===== src/rtl/rom_port_arbiter.sv =====
// Shares one combinational instruction ROM between fetch (IF) and load (LD).
// Arbitrates per cycle, range/alignment checks the winner, and registers a one-cycle response.
module rom_port_arbiter #(
    parameter int                       ADDRESS_WIDTH = 32,
    parameter int                       DATA_WIDTH    = 32,
    parameter logic [ADDRESS_WIDTH-1:0] ROM_BASE      = 32'hBFC00000,
    parameter int                       ROM_SIZE      = 4096,
    parameter int                       STARVE_LIMIT  = 3
) (
    input  logic                     clk,
    input  logic                     rst_n,
    input  logic                     if_req,
    input  logic [ADDRESS_WIDTH-1:0] if_addr,
    output logic                     if_gnt,
    output logic                     if_rvalid,
    output logic [DATA_WIDTH-1:0]    if_rdata,
    output logic                     if_err,
    input  logic                     ld_req,
    input  logic [ADDRESS_WIDTH-1:0] ld_addr,
    output logic                     ld_gnt,
    output logic                     ld_rvalid,
    output logic [DATA_WIDTH-1:0]    ld_rdata,
    output logic                     ld_err,
    output logic [ADDRESS_WIDTH-1:0] rom_addr,
    input  logic [DATA_WIDTH-1:0]    rom_dout
);

    localparam int                     CNT_W    = $clog2(STARVE_LIMIT + 1);
    localparam logic [CNT_W-1:0]       LP_LIMIT = CNT_W'(STARVE_LIMIT);
    // One extra bit so the upper bound cannot wrap for ROMs placed near the top of memory.
    localparam logic [ADDRESS_WIDTH:0] LP_LO    = {1'b0, ROM_BASE};
    localparam logic [ADDRESS_WIDTH:0] LP_HI    = LP_LO + (ADDRESS_WIDTH + 1)'(ROM_SIZE - 4);

    logic [CNT_W-1:0]         r_starve_cnt;
    logic                     r_if_rvalid;
    logic [DATA_WIDTH-1:0]    r_if_rdata;
    logic                     r_if_err;
    logic                     r_ld_rvalid;
    logic [DATA_WIDTH-1:0]    r_ld_rdata;
    logic                     r_ld_err;

    logic                     w_if_gnt;
    logic                     w_ld_gnt;
    logic [ADDRESS_WIDTH-1:0] w_sel_addr;
    logic [ADDRESS_WIDTH:0]   w_sel_ext;
    logic                     w_fault;
    logic [DATA_WIDTH-1:0]    w_rdata;

    always_comb begin
        w_if_gnt   = 1'b0;
        w_ld_gnt   = 1'b0;
        w_sel_addr = '0;
        if (rst_n) begin
            if (if_req && (!ld_req || r_starve_cnt == LP_LIMIT)) begin
                w_if_gnt = 1'b1;
            end else if (ld_req) begin
                w_ld_gnt = 1'b1;
            end
        end
        if (w_if_gnt) begin
            w_sel_addr = if_addr;
        end else if (w_ld_gnt) begin
            w_sel_addr = ld_addr;
        end
        w_sel_ext = {1'b0, w_sel_addr};
        w_fault   = (w_sel_ext < LP_LO) || (w_sel_ext > LP_HI) || (w_sel_addr[1:0] != 2'b00);
        w_rdata   = w_fault ? '0 : rom_dout;
    end

    assign if_gnt   = w_if_gnt;
    assign ld_gnt   = w_ld_gnt;
    assign rom_addr = ((w_if_gnt || w_ld_gnt) && !w_fault) ? w_sel_addr : '0;

    // Counts consecutive IF losses to LD; saturates so IF wins once the limit is reached.
    always_ff @(posedge clk or negedge rst_n) begin
        if (!rst_n) begin
            r_starve_cnt <= '0;
        end else if (w_if_gnt) begin
            r_starve_cnt <= '0;
        end else if (if_req && w_ld_gnt && r_starve_cnt != LP_LIMIT) begin
            r_starve_cnt <= r_starve_cnt + CNT_W'(1);
        end
    end

    always_ff @(posedge clk or negedge rst_n) begin
        if (!rst_n) begin
            r_if_rvalid <= 1'b0;
            r_if_rdata  <= '0;
            r_if_err    <= 1'b0;
            r_ld_rvalid <= 1'b0;
            r_ld_rdata  <= '0;
            r_ld_err    <= 1'b0;
        end else begin
            r_if_rvalid <= w_if_gnt;
            r_ld_rvalid <= w_ld_gnt;
            if (w_if_gnt) begin
                r_if_rdata <= w_rdata;
                r_if_err   <= w_fault;
            end
            if (w_ld_gnt) begin
                r_ld_rdata <= w_rdata;
                r_ld_err   <= w_fault;
            end
        end
    end

    assign if_rvalid = r_if_rvalid;
    assign if_rdata  = r_if_rdata;
    assign if_err    = r_if_err;
    assign ld_rvalid = r_ld_rvalid;
    assign ld_rdata  = r_ld_rdata;
    assign ld_err    = r_ld_err;

endmodule

===== config.mk =====
export PLATFORM = ihp-sg13g2
export DESIGN_NAME = rom_port_arbiter
export DESIGN_NICKNAME = d
export VERILOG_FILES = /design/src/rtl/rom_port_arbiter.sv
export SDC_FILE = /design/constraint.sdc
export NUM_CORES = 1
export LEC_CHECK = 0
export BUFFER_PORTS_ARGS = -buffer_cell sg13g2_buf_4
export CORE_MARGIN = 20
export CORE_UTILIZATION = 45
export CTS_CLUSTER_DIAMETER = 30
export DETAILED_ROUTE_END_ITERATION = 10
export GPL_TIMING_DRIVEN = 0
export HOLD_SLACK_MARGIN = 0.05
export PLACE_DENSITY = 0.79
export SLEW_MARGIN = 20
export SYNTH_ARGS = -nofsm -noshare
export SYNTH_HDL_FRONTEND = slang
export SYNTH_SLANG_ARGS = --single-unit

===== constraint.sdc =====
create_clock -name clk -period 2.3 [get_ports clk]
set_input_delay 0.575 -clock clk [delete_from_list [all_inputs] [get_ports clk]]
set_output_delay 0.575 -clock clk [all_outputs]
set_load 0.01 [all_outputs]

==> summary by stage, run 1 <==
Critical path
The required arrival time at the worst endpoint is 1730 ps. Among cell families on the critical path, the largest total delay comes from buffers and inverters. STA classifies the critical path startpoint as an input pin.

The count of buffering cells on the critical path with inverters included is 6. The arrival time at the worst endpoint is 1730 ps. The slowest stage of the critical path belongs to the cell or4_2. The type of the worst setup path is input pin to primary output. In this design, the stage delay of the slowest critical-path cell is 240 ps. STA classifies the critical path endpoint as a primary output. Walking the worst path, the cells encountered are buf_8 > or4_2 > or4_1 > buf_8 > buf_16 > a22oi_1 > buf_8 > buf_8 > buf_8. Among the stages of the critical path, the cell type that occurs most often is buf_8. Counting cells, the worst reg-to-reg path comes to 8. Of all nets on the critical path, the largest fanout is 8. The critical path runs through a total of 9 cells.

GRT
The via count of the first global-routing pass is 3881. The pin count of the biggest net entering global routing is 17. The global-route wire length before repair is 28300 µm.

After global routing the overflow that remains totals 0. The total routing resource utilization after global routing is 10.16%. The number of antenna violations at the first check in global routing was 0.

Finish
After the flow finishes, the layout carries non-filler instances totaling 684. The layout overhead on the synthesized area is 63.69%. The number of antenna cells inserted is 0. The total non-filler cell area in the finished layout is 0.01046 mm². Of the cells placed in the final design, the portion with a size suffix greater than 1 is 37.13%.

The net count of the finished layout is 776. The filler cell count in the final layout is 522. The share of the core filled with cells is 77.80%. Leaving out fill and tap cells, the most frequent cell in the layout is buf_4.

Leaving out fill and tap cells, the most frequent cells in the layout are buf_4 (187), nand2_1 (143), o21ai_1 (76).

Drt
The count of antenna-violating nets left after detailed routing is 0. The first detailed-routing pass took 4 iterations. Dividing the detail-routed via count by the number of cells gives 5.427. For this block, the routed nets add up to 19310 µm of wire.

Dividing the detail-routed wire length by the instance count gives 28.23 µm. For this block, the initial DRC count from the detailed router was 160. Summing over every cut layer, the via total after detailed routing is 3712. In the routed design, unresolved DRC markers number 0.

STA
The number of setup violations in the final report is 7. The final sum of negative setup slack is -19.07 ps. The final-report max-slew violation count is 0.

At the pin with the least slew margin, the transition time is 253.0 ps. The minimum period implied by the final worst setup slack is 2304 ps. The highest achievable clock rate is 434.0 MHz.

The portion of the clock cycle consumed by the worst path in the final layout is 100.2%. The number of hold-slack violations in the final timing report is 0. The max-fanout violation count is 1. Setup repair after global routing could not meet its margin everywhere.

Headroom to the max-slew limit came out at 89.91%. Setup slack on the critical path of the routed design comes to -4.207 ps. Clock skew on the completed layout was measured at 3.126 ps.

Power and ir drop
The maximum VDD drop is 6455 µV. The power per standard cell area is 270.2 mW/mm². The leakage dissipation is 0.3023 µW.

Die
The die is 159.2 µm wide. In this run the core area contains 30 standard-cell rows. From bottom edge to top edge, the die measures 159.2 µm. The well tap count is 0. In this run the count of I/O pins placed on the die edge is 202.

The core region is 0.01344 mm². The initial cell density of the core is 47.53%. The die footprint is 0.02533 mm².

Clock tree
The clock reaches the later pin of the worst-skew pair after 340 ps. The buffer levels on the longest clock path is 2. After clock tree synthesis, the clock-pin slew on the worst setup and hold paths is 30 ps. The clock sink total is 70. The TritonCTS clock tree is built. The CTS root buffer is buf_4. The H-tree was split into 4 levels. Buffers inserted during clock tree synthesis total 17.

Yosys
The post-synthesis register bit count is 70. In this run the mean area of a mapped cell was 15.66 µm². The synthesized netlist occupies a cell area of 0.006390 mm². The netlist uses 29 different library cells. The number of warnings issued by yosys is 1. Among all flip-flop cells after synthesis, the most frequent one is dfrbpq_1. The sequential-to-total area share from yosys stat is 53.66%. The gate count of the mapped netlist is 408.

Outcome
The flow ran to the end, but the final reports show violations. The final reports fail on fanout limit, setup timing.

Hold path
The hold-critical path depth is 2. In this run the worst hold path is classified as flop to flop.

Placed design
In this run the cell area measured after placement is 0.009482 mm². The number of cells in the design after placement is 646. Routability-driven placement finished with a final weighted congestion of 0.6245. The number of buffers added on ports is 188. The post-detailed-placement half-perimeter wirelength is 15640 µm.

Run
The max-cap violation count is 0.
## kinds of logic after synthesis
family	count (synthesis)	synth area share (%)
buffers and inverters	65	10.34
muxes	2	0.5963
other	1	0.1136
AOI/OAI and AO/OA	79	11.33
and+or+nand+nor	191	23.96
DFF	70	53.66
## timing repair
action / 4_1_cts / 5_1_grt
pin swaps: 7 / 8
setup buffers: 12 / 6
hold buffers: 0 / 0
endpoints found under the setup margin: 21 / 20
resized for setup: 54 / 19
## registers in the layout, indices dropped and copies added (netlist names)
signal	count
if_rdata	32
ld_rdata	32
r_starve_cnt	2
if_err	1
if_rvalid	1
ld_err	1
ld_rvalid	1
## layout make-up
type | instances | area (µm²) | area share [%]
clock buffers | 17 | 391.9 | 3.747
repair buffers | 243 | 3444 | 32.92
inverters | 15 | 88.91 | 0.8500
multi-input cells | 272 | 2341 | 22.38
clock inverters | 10 | 54.43 | 0.5204
plain buffers | 44 | 616.9 | 5.898
flip-flops and latches | 70 | 3429 | 32.78
tie cells | 13 | 94.35 | 0.9020
## Yosys cell counts, types with 2 or more instances
master,n,share of area [%]
inv_1,13,1.1
dfrbpq_1,70,54
nand2b_1,7,0.99
nor2b_1,3,0.43
buf_16,4,2.8
buf_4,3,0.68
nand4_1,14,2.4
nand2_1,145,16
or2_1,2,0.28
inv_2,2,0.23
nor4_1,3,0.51
o21ai_1,76,11
buf_1,33,3.7
a22oi_1,2,0.34
buf_2,8,1.1
nor3_1,10,1.4
## final timing paths
check / startpoint / to / slack, ps
worst min-delay path: ld_rdata[17]$_DFFE_PN0P_ / ld_rdata[17]$_DFFE_PN0P_ / 280
worst max-delay path: if_addr[17] / rom_addr[23] / -4
worst min register to register: ld_rdata[17]$_DFFE_PN0P_ / ld_rdata[17]$_DFFE_PN0P_ / 280
max in group asynchronous: rst_n / if_rdata[10]$_DFFE_PN0P_ / 1310
worst max register to register: r_starve_cnt[0]$_DFFE_PN0P_ / ld_rdata[8]$_DFFE_PN0P_ / 970
min in group asynchronous: rst_n / if_rdata[4]$_DFFE_PN0P_ / 490
## stage by stage
step	total power [µW]	hold slack (ps)	worst slack, ps
4_1_cts	2816	287.1	4.947
6_report	2826	283.3	-4.207
3_3_place_gp	1901	273.0	-380.3
3_5_place_dp	1920	277.9	-658.2
5_1_grt	2905	298.4	-62.34
2_1_floorplan	1760	286.9	116.4
## report_power, final
part / switching [µW] / internal, µW / total [µW]
sequential: 8.05 / 1650 / 1660
combinational: 123 / 162 / 285
clock: 342 / 537 / 879
## worst min-delay path, stage by stage (launching register included)
cell	delay [ps]
dfrbpq_1	180
nand2_1	40
o21ai_1	40
## metal layers
layer   wire (µm)  GRT usage [%]  vias up  part of all wire [%]
Metal1          -              -     1909                     -
Metal3       9048          16.87       76                    47
Metal4        375              0        0                   1.9
Metal5          0              0        -                     0
Metal2       9883          24.63     1727                    51
Note: power is estimated with default switching activity, not from simulation.
==> run 2: changes to the inputs <==
--- a/config.mk
+++ b/config.mk
@@ -5,6 +5,7 @@
 export SDC_FILE = /design/constraint.sdc
 export NUM_CORES = 1
 export LEC_CHECK = 0
+export ABC_AREA = 1
 export BUFFER_PORTS_ARGS = -buffer_cell sg13g2_buf_4
 export CORE_MARGIN = 20
 export CORE_UTILIZATION = 45
@@ -12,7 +13,7 @@
 export DETAILED_ROUTE_END_ITERATION = 10
 export GPL_TIMING_DRIVEN = 0
 export HOLD_SLACK_MARGIN = 0.05
-export PLACE_DENSITY = 0.79
+export PLACE_DENSITY = 0.8
 export SLEW_MARGIN = 20
 export SYNTH_ARGS = -nofsm -noshare
 export SYNTH_HDL_FRONTEND = slang
==> summary by stage, run 2 <==
STA
The worst slack on hold paths was 293.0 ps (+9.696 ps). The number of setup violations in the final report is 0 (-7). The worst max-slew margin expressed relative to the limit is 90.22% (+0.31 points). The max-fanout violation count came to 1 (unchanged). The final-report max-slew violation count is 0 (unchanged). The transition time of the tightest slew-check pin is 245.3 ps (-7.650 ps).

The highest achievable clock rate is 454.0 MHz (+4.6%). The post-route clock skew is 1.762 ps (-1.364 ps). The minimum period implied by the final worst setup slack is 2202 ps (-101.7 ps). The slack of the critical path came to 97.53 ps (+101.7 ps). The number of hold-slack violations in the final timing report is 0 (unchanged). The portion of the clock cycle consumed by the worst path in the final layout is 95.76% (-4.4 points). Setup repair after global routing left no endpoint under its margin.

Yosys
The post-synthesis register bit count came to 70 (unchanged). The mean cell area of the mapped netlist came to 14.87 µm² (-5.0%). The number of warnings issued by yosys was 1 (unchanged). By instance count, the leading cell after synthesis is nand2_1.

The post-synth design cell area is 0.006009 mm² (-6.0%). The number of unique standard cell types used by synthesis is 16 (-45%). The most common flop cell mapped by yosys is dfrbpq_1. In the post-synthesis netlist, the biggest area contributors are dfrbpq_1 (57%), nand2_1 (16%), o21ai_1 (7.4%). The fraction of post-synthesis cell area in the top cell type by area is 57.07% (+3.4 points). The gate count of the mapped netlist was 404 (-0.98%).

The sequential-to-total area share from yosys stat is 57.07% (+3.4 points). By count the netlist is led by nand2_1 (132), dfrbpq_1 (70), o21ai_1 (49). The biggest area contributor in the post-synthesis netlist is dfrbpq_1.

Critical path
The arrival time at the worst endpoint came to 1630 ps (-100 ps). The type of the worst setup path is input pin to primary output. The required arrival time at the worst endpoint was 1730 ps (about the same). The endpoint of the lowest-slack register-to-register path is ld_rdata[19]$_DFFE_PN0P_.

The count of buffering cells on the critical path with inverters included is 8 (+2). Grouping stages by cell kind, the critical path spends the most delay in buffers and inverters. Traced cell by cell, the critical path runs through buf_4 > buf_8 > buf_8 > nand2_2 > nor2_2 > nand3_1 > nand2_2 > buf_8 > nand2_2 > inv_1 > buf_2 > buf_1 > buf_4. STA classifies the critical path endpoint as a primary output. The worst setup path is launched from an input pin. The number of cell instances on the worst register-to-register path is 11 (+3). For this design, the slowest cell found on the critical path is buf_2. The slack of the worst reg-to-reg path is 800 ps (-170 ps). The startpoint of the lowest-slack register-to-register path is r_starve_cnt[0]$_DFFE_PN0P_. The delay of the slowest critical-path stage is 120 ps (-120 ps). The largest fanout of any net on the critical path is 8 (unchanged).

Clock tree
The buffer levels on the longest clock path is 2 (unchanged). The clock sink total is 70 (unchanged). The clock slew at the register clock pins of the worst setup and hold paths is 30 ps (about the same).

The clock latency reported for the late side of the worst-skew pair is 330 ps (about the same). The number of H-tree branching levels was 4 (unchanged). The CTS root buffer is buf_4.

The number of buffers created by CTS is 17 (unchanged). The hold buffer count at cts is 0 (unchanged). The TritonCTS clock tree is built.

GRT
The total congestion overflow is 0 (unchanged). The via count of the first global-routing pass came to 3726 (-4.0%). The number of antenna violations at the first check in global routing is 0 (unchanged).

The total routing resource utilization after global routing was 10.44% (+0.29 points). After global routing, the most crowded layer is Metal2. The pin count of the biggest net entering global routing is 17 (unchanged).

The fraction of Metal4 tracks used by global routing is 0% (unchanged). The global-route track usage on Metal2 is 27.71% (+3.1 points). The global-route track usage on Metal3 came to 15.56% (-1.3 points).

The global-route wire length before repair is 27600 µm (-2.5%).

Outcome
The flow ran to the end, but the final reports show violations. The checks that failed: fanout limit.

Die
The initial cell density of the core is 47.59% (+0.056 points). The vertical extent of the die is 155.6 µm (-2.3%). The number of I/O pins is 202 (unchanged). The well tap count is 0 (unchanged). The width of the die is 155.6 µm (-2.3%). The die footprint was 0.02420 mm² (-4.5%). The placeable core region is 0.01263 mm² (-6.1%). The row count came to 29 (-3.3%).

Drt
The via density per instance is 5.174 (-4.7%). The Metal2 layer wirelength in the final routing is 10270 µm (+3.9%). The average detailed-routed wire length per instance is 27.02 µm (-4.3%). The count of antenna-violating nets left after detailed routing is 0 (unchanged).

The wire length after detailed routing is 18180 µm (-5.8%). The count of TritonRoute iterations in the first routing pass is 4 (unchanged). The count of unresolved DRC violations after routing is 0 (unchanged). The overall via count from detail_route is 3482 (-6.2%). The Metal4 wire length is 310 µm (-17%). The number of DRC markers in iteration 0 is 202 (+26%).

The wire length on Metal3 was 7602 µm (-16%).

Finish
The number of antenna cells inserted is 0 (unchanged). From synthesis to final layout, the design area changed by 62.83%. The filler cell count in the final layout is 572 (+9.6%). The fraction of layout instances using a drive strength above 1 is 34.92% (-2.2 points). The commonest non-fill, non-tap cell in the layout is buf_4. The final layout net count is 765 (-1.4%). In the layout the commonest cells are buf_4 (193), nand2_1 (130), dfrbpq_1 (70).

Hold path
The hold-critical path depth was 2 (unchanged). The path type of the worst min-delay path is flop to flop. In this run the most critical hold path is launched from if_rdata[12]$_DFFE_PN0P_. The hold-critical path endpoint is if_rdata[12]$_DFFE_PN0P_.

Power and ir drop
The power per standard cell area is 294.8 mW/mm² (+9.1%). The maximum VDD drop is 9376 µV (+45%). The leakage dissipation is 0.2624 µW (-13%).

Run
The max-cap violation count is 0 (unchanged).

Placed design
The global placement routability congestion was 0.5740 (-8.1%). The placement-stage worst setup slack is -545.9 ps (+112.4 ps). The post-detailed-placement half-perimeter wirelength was 15310 µm (-2.1%). The number of buffers added on ports was 188 (unchanged).
-- run 2: cell count changes after synthesis, sizes merged, moves of 10 or more --
cell | before | now
inv | 15 | 45
o21ai | 76 | 49
nor2 | 1 | 23
nand4 | 14 | 26
nand2 | 145 | 134
nor3 | 10 | 0
-- run 2: worst min-delay path: stages (launching register included) --
cell	delay [ps]
dfrbpq_1	180
nand2_1	40
o21ai_1	40
-- run 2: where the power goes --
part / switching, µW / internal [µW] / total, µW
combinational: 140 / 173 / 313
clock: 335 / 536 / 871
sequential: 10.6 / 1690 / 1700
total: 485 / 2400 / 2880
-- run 2: layer usage --
metal	up-vias	part of all wire, %
Metal1	1833	-
Metal2	1598	56
Metal3	51	42
Metal4	0	1.7
Metal5	-	0
-- run 2: layout make-up --
class / count / area, µm² / share of cell area (%)
plain buffers: 40 / 326.6 / 3.338
clock buffers: 17 / 391.9 / 4.005
clock inverters: 10 / 54.43 / 0.5563
inverters: 45 / 244.9 / 2.503
multi-input cells: 247 / 2032 / 20.77
flip-flops and latches: 70 / 3429 / 35.05
tie cells: 13 / 94.35 / 0.9642
repair buffers: 231 / 3211 / 32.82
-- run 2: metrics by stage --
stage	total power [µW]	cells	area (µm²)	setup TNS, ps	utilization [%]
after floorplan	1802	416	6096	0	-
after global routing	2971	673	9785	0	77.49
final	2884	673	9785	0	77.49
after detailed placement	2000	640	9087	-9598	71.95
after global placement	1978	604	8825	-6605	69.89
after CTS	2880	671	9682	0	76.67
-- run 2: logic make-up (layout without fill, tap and decap cells) --
logic type      Yosys count  count (layout)  synth area share [%]
compound gates           53              53                 8.001
buf+inv                  86             343                 9.300
flops                    70              70                 57.07
other cells               1              13                0.1208
simple gates            194             194                 25.51
-- run 2: how the worst max path moves through the flow --
stage,startpoint,end,slack (ps),depth (start not counted)
5_1_grt,rst_n,rom_addr[31],0.8,13
3_3_place_gp,rst_n,rom_addr[25],-350,7
6_report,rst_n,rom_addr[26],100,13
2_1_floorplan,ld_addr[28],rom_addr[23],320,9
3_5_place_dp,rst_n,rom_addr[26],-550,13
4_1_cts,rst_n,rom_addr[11],9,12
-- run 2: repair_timing --
| item | CTS | global route |
|---|---|---|
| endpoints found under the hold margin | 0 | 0 |
| gates resized for setup | 30 | 14 |
| pin swaps | 4 | 7 |
| setup buffers | 4 | 3 |
| setup endpoints to repair | 21 | 18 |
==> run 3: changes to the inputs <==
--- a/config.mk
+++ b/config.mk
@@ -14,6 +14,7 @@
 export GPL_TIMING_DRIVEN = 0
 export HOLD_SLACK_MARGIN = 0.05
 export PLACE_DENSITY = 0.8
+export SKIP_CTS_REPAIR_TIMING = 1
 export SLEW_MARGIN = 20
 export SYNTH_ARGS = -nofsm -noshare
 export SYNTH_HDL_FRONTEND = slang
==> constraint.sdc (replaced) <==
create_clock -name clk -period 2.4 [get_ports clk]
set_input_delay 0.6 -clock clk [delete_from_list [all_inputs] [get_ports clk]]
set_output_delay 0.6 -clock clk [all_outputs]
set_load 0.01 [all_outputs]
==> summary by stage, run 3 (synthesized netlist as in run 2, its figures left out) <==
Clock tree
The clock latency reported for the late side of the worst-skew pair is 330 ps (about the same). The number of buffers created by CTS is 17 (unchanged). The number of H-tree branching levels is 4 (unchanged).

The clock sink total is 70 (unchanged). TritonCTS built the clock tree. The buffer levels on the longest clock path is 2 (unchanged). The root buffer cell chosen for the clock tree is buf_4. The clock slew at the register clock pins of the worst setup and hold paths is 30 ps (about the same).

GRT
The global-route track usage on Metal2 came to 27.52% (-0.19 points). The pin count of the biggest net entering global routing came to 17 (unchanged). The global-route wire length before repair was 27450 µm (-0.52%).

The number of antenna violations at the first check in global routing is 0 (unchanged). The highest-utilization routing layer at the global route stage is Metal2. The via count of the first global-routing pass was 3708 (-0.48%). The global-route track usage on Metal3 came to 15.47% (-0.087 points). The fraction of Metal4 tracks used by global routing is 0% (unchanged). The total routing resource utilization after global routing is 10.38% (-0.066 points). The total congestion overflow was 0 (unchanged).

Drt
The via density per instance is 5.175 (about the same). The average detailed-routed wire length per instance is 26.79 µm (-0.83%). The count of antenna-violating nets left after detailed routing is 0 (unchanged). The wire length after detailed routing was 18220 µm (+0.20%).

The count of unresolved DRC violations after routing is 0 (unchanged). The count of TritonRoute iterations in the first routing pass is 5 (+1). The overall via count from detail_route is 3519 (+1.1%).

The number of DRC markers in iteration 0 is 170 (-16%).

Finish
The count of non-filler cells in the finished layout came to 680 (+1.0%). The final layout net count was 772 (+0.92%). The filler cell count in the final layout was 570 (-0.35%). The layout overhead on the synthesized area is 63.22%.

The number of antenna cells inserted was 0 (unchanged). The share of the core filled with cells is 77.67% (+0.19 points). In the layout the commonest cells are buf_4 (195), nand2_1 (131), dfrbpq_1 (70).

The fraction of layout instances using a drive strength above 1 is 34.26% (-0.65 points). Leaving out fill and tap cells, the most frequent cell in the layout is buf_4.

Die
The well tap count was 0 (unchanged). The row count is 29 (unchanged). The number of I/O pins was 202 (unchanged). The placeable core region was 0.01263 mm² (unchanged). The vertical extent of the die is 155.6 µm (unchanged). The initial cell density of the core was 47.59% (unchanged).

The die footprint was 0.02420 mm² (unchanged). The width of the die is 155.6 µm (unchanged).

STA
The number of hold-slack violations in the final timing report came to 0 (unchanged). The portion of the clock cycle consumed by the worst path in the final layout is 95.26%. The final-report max-slew violation count was 0 (unchanged).

The number of setup violations in the final report is 0 (unchanged). The worst slack on hold paths was 290.1 ps (-2.875 ps). The slack of the critical path was 113.7 ps (+16.17 ps). The minimum period implied by the final worst setup slack is 2286 ps. The transition time of the tightest slew-check pin is 238.0 ps (-7.280 ps). The post-route clock skew was 1.668 ps (-0.09359 ps). The worst max-slew margin expressed relative to the limit is 90.51% (+0.29 points). For this run, the top clock speed supported by timing is 437.4 MHz. The max-fanout violation count is 1 (unchanged).

Placed design
The global placement routability congestion came to 0.5740 (unchanged). The post-detailed-placement half-perimeter wirelength is 15310 µm (unchanged). The number of buffers added on ports was 188 (unchanged). The placement-stage worst setup slack is -495.9 ps (+50.00 ps). The number of cells in the design after placement came to 640 (unchanged).

Outcome
The final reports fail on fanout limit. The run finished, with violations left.

Hold path
The min-delay analysis places its worst path in the category flop to flop. The hold-critical path depth is 2 (unchanged). In this run the most critical hold path is launched from if_rdata[31]$_DFFE_PN0P_.

Run
The max-cap violation count was 0 (unchanged).

Critical path
The sort of element at the start of the critical path is an input pin. Tracing the worst setup path back leads to its startpoint at rst_n. The type of the worst setup path is input pin to primary output. The startpoint of the lowest-slack register-to-register path is r_starve_cnt[0]$_DFFE_PN0P_. The arrival time at the worst endpoint is 1690 ps (+60 ps). The number of cell instances on the worst register-to-register path is 12 (+1). The required arrival time at the worst endpoint is 1800 ps (+70 ps). The worst setup path is captured at a primary output. The largest fanout of any net on the critical path is 8 (unchanged).

Power and ir drop
The leakage dissipation came to 0.2606 µW (-0.68%). The power per standard cell area is 281.7 mW/mm² (-4.4%). The maximum VDD drop came to 7068 µV (-25%).
## run 3: cell type report
cell class	instances	area, µm²	area share (%)
Timing Repair Buffer	238	3246	33.09
Multi-Input combinational cell	247	2021	20.61
Sequential cell	70	3429	34.96
Tie cell	13	94.35	0.9619
Inverter	45	246.8	2.516
Clock inverter	10	54.43	0.5549
Clock buffer	17	391.9	3.996
Buffer	40	324.8	3.311
## run 3: worst paths after layout
check | endpoint | slack [ps]
max | rom_addr[11] | 110
min | if_rdata[31]$_DFFE_PN0P_ | 290
max reg2reg | if_rdata[27]$_DFFE_PN0P_ | 930
min reg2reg | if_rdata[31]$_DFFE_PN0P_ | 290
max in group asynchronous | if_rdata[4]$_DFFE_PN0P_ | 1290
min in group asynchronous | if_rdata[8]$_DFFE_PN0P_ | 570
## run 3: critical path, stage by stage
cell	delay, ps
buf_4	80
buf_4	110
buf_8	90
inv_1	40
nor2_2	100
buf_4	150
buf_2	100
buf_4	110
nand4_1	140
nand2_1	70
buf_4	100
## run 3: power breakdown
part | switching (µW) | total (µW) | internal (µW)
clock network | 323 | 837 | 514
registers | 10.2 | 1630 | 1620
logic | 133 | 296 | 163
## run 3: through the flow
step | instance area [µm²] | total power, µW | setup TNS (ps)
after floorplan | 6096 | 1727 | 0
after global placement | 8825 | 1895 | -5557
after detailed placement | 9087 | 1917 | -8118
after CTS | 9533 | 2746 | -8472
after global routing | 9809 | 2845 | -1.185
final | 9809 | 2763 | 0
## run 3: metal layers
metal	wire length [µm]	up-vias
Metal1	-	1847
Metal2	10470	1626
Metal3	7579	46
Metal4	175	0
Metal5	0	-
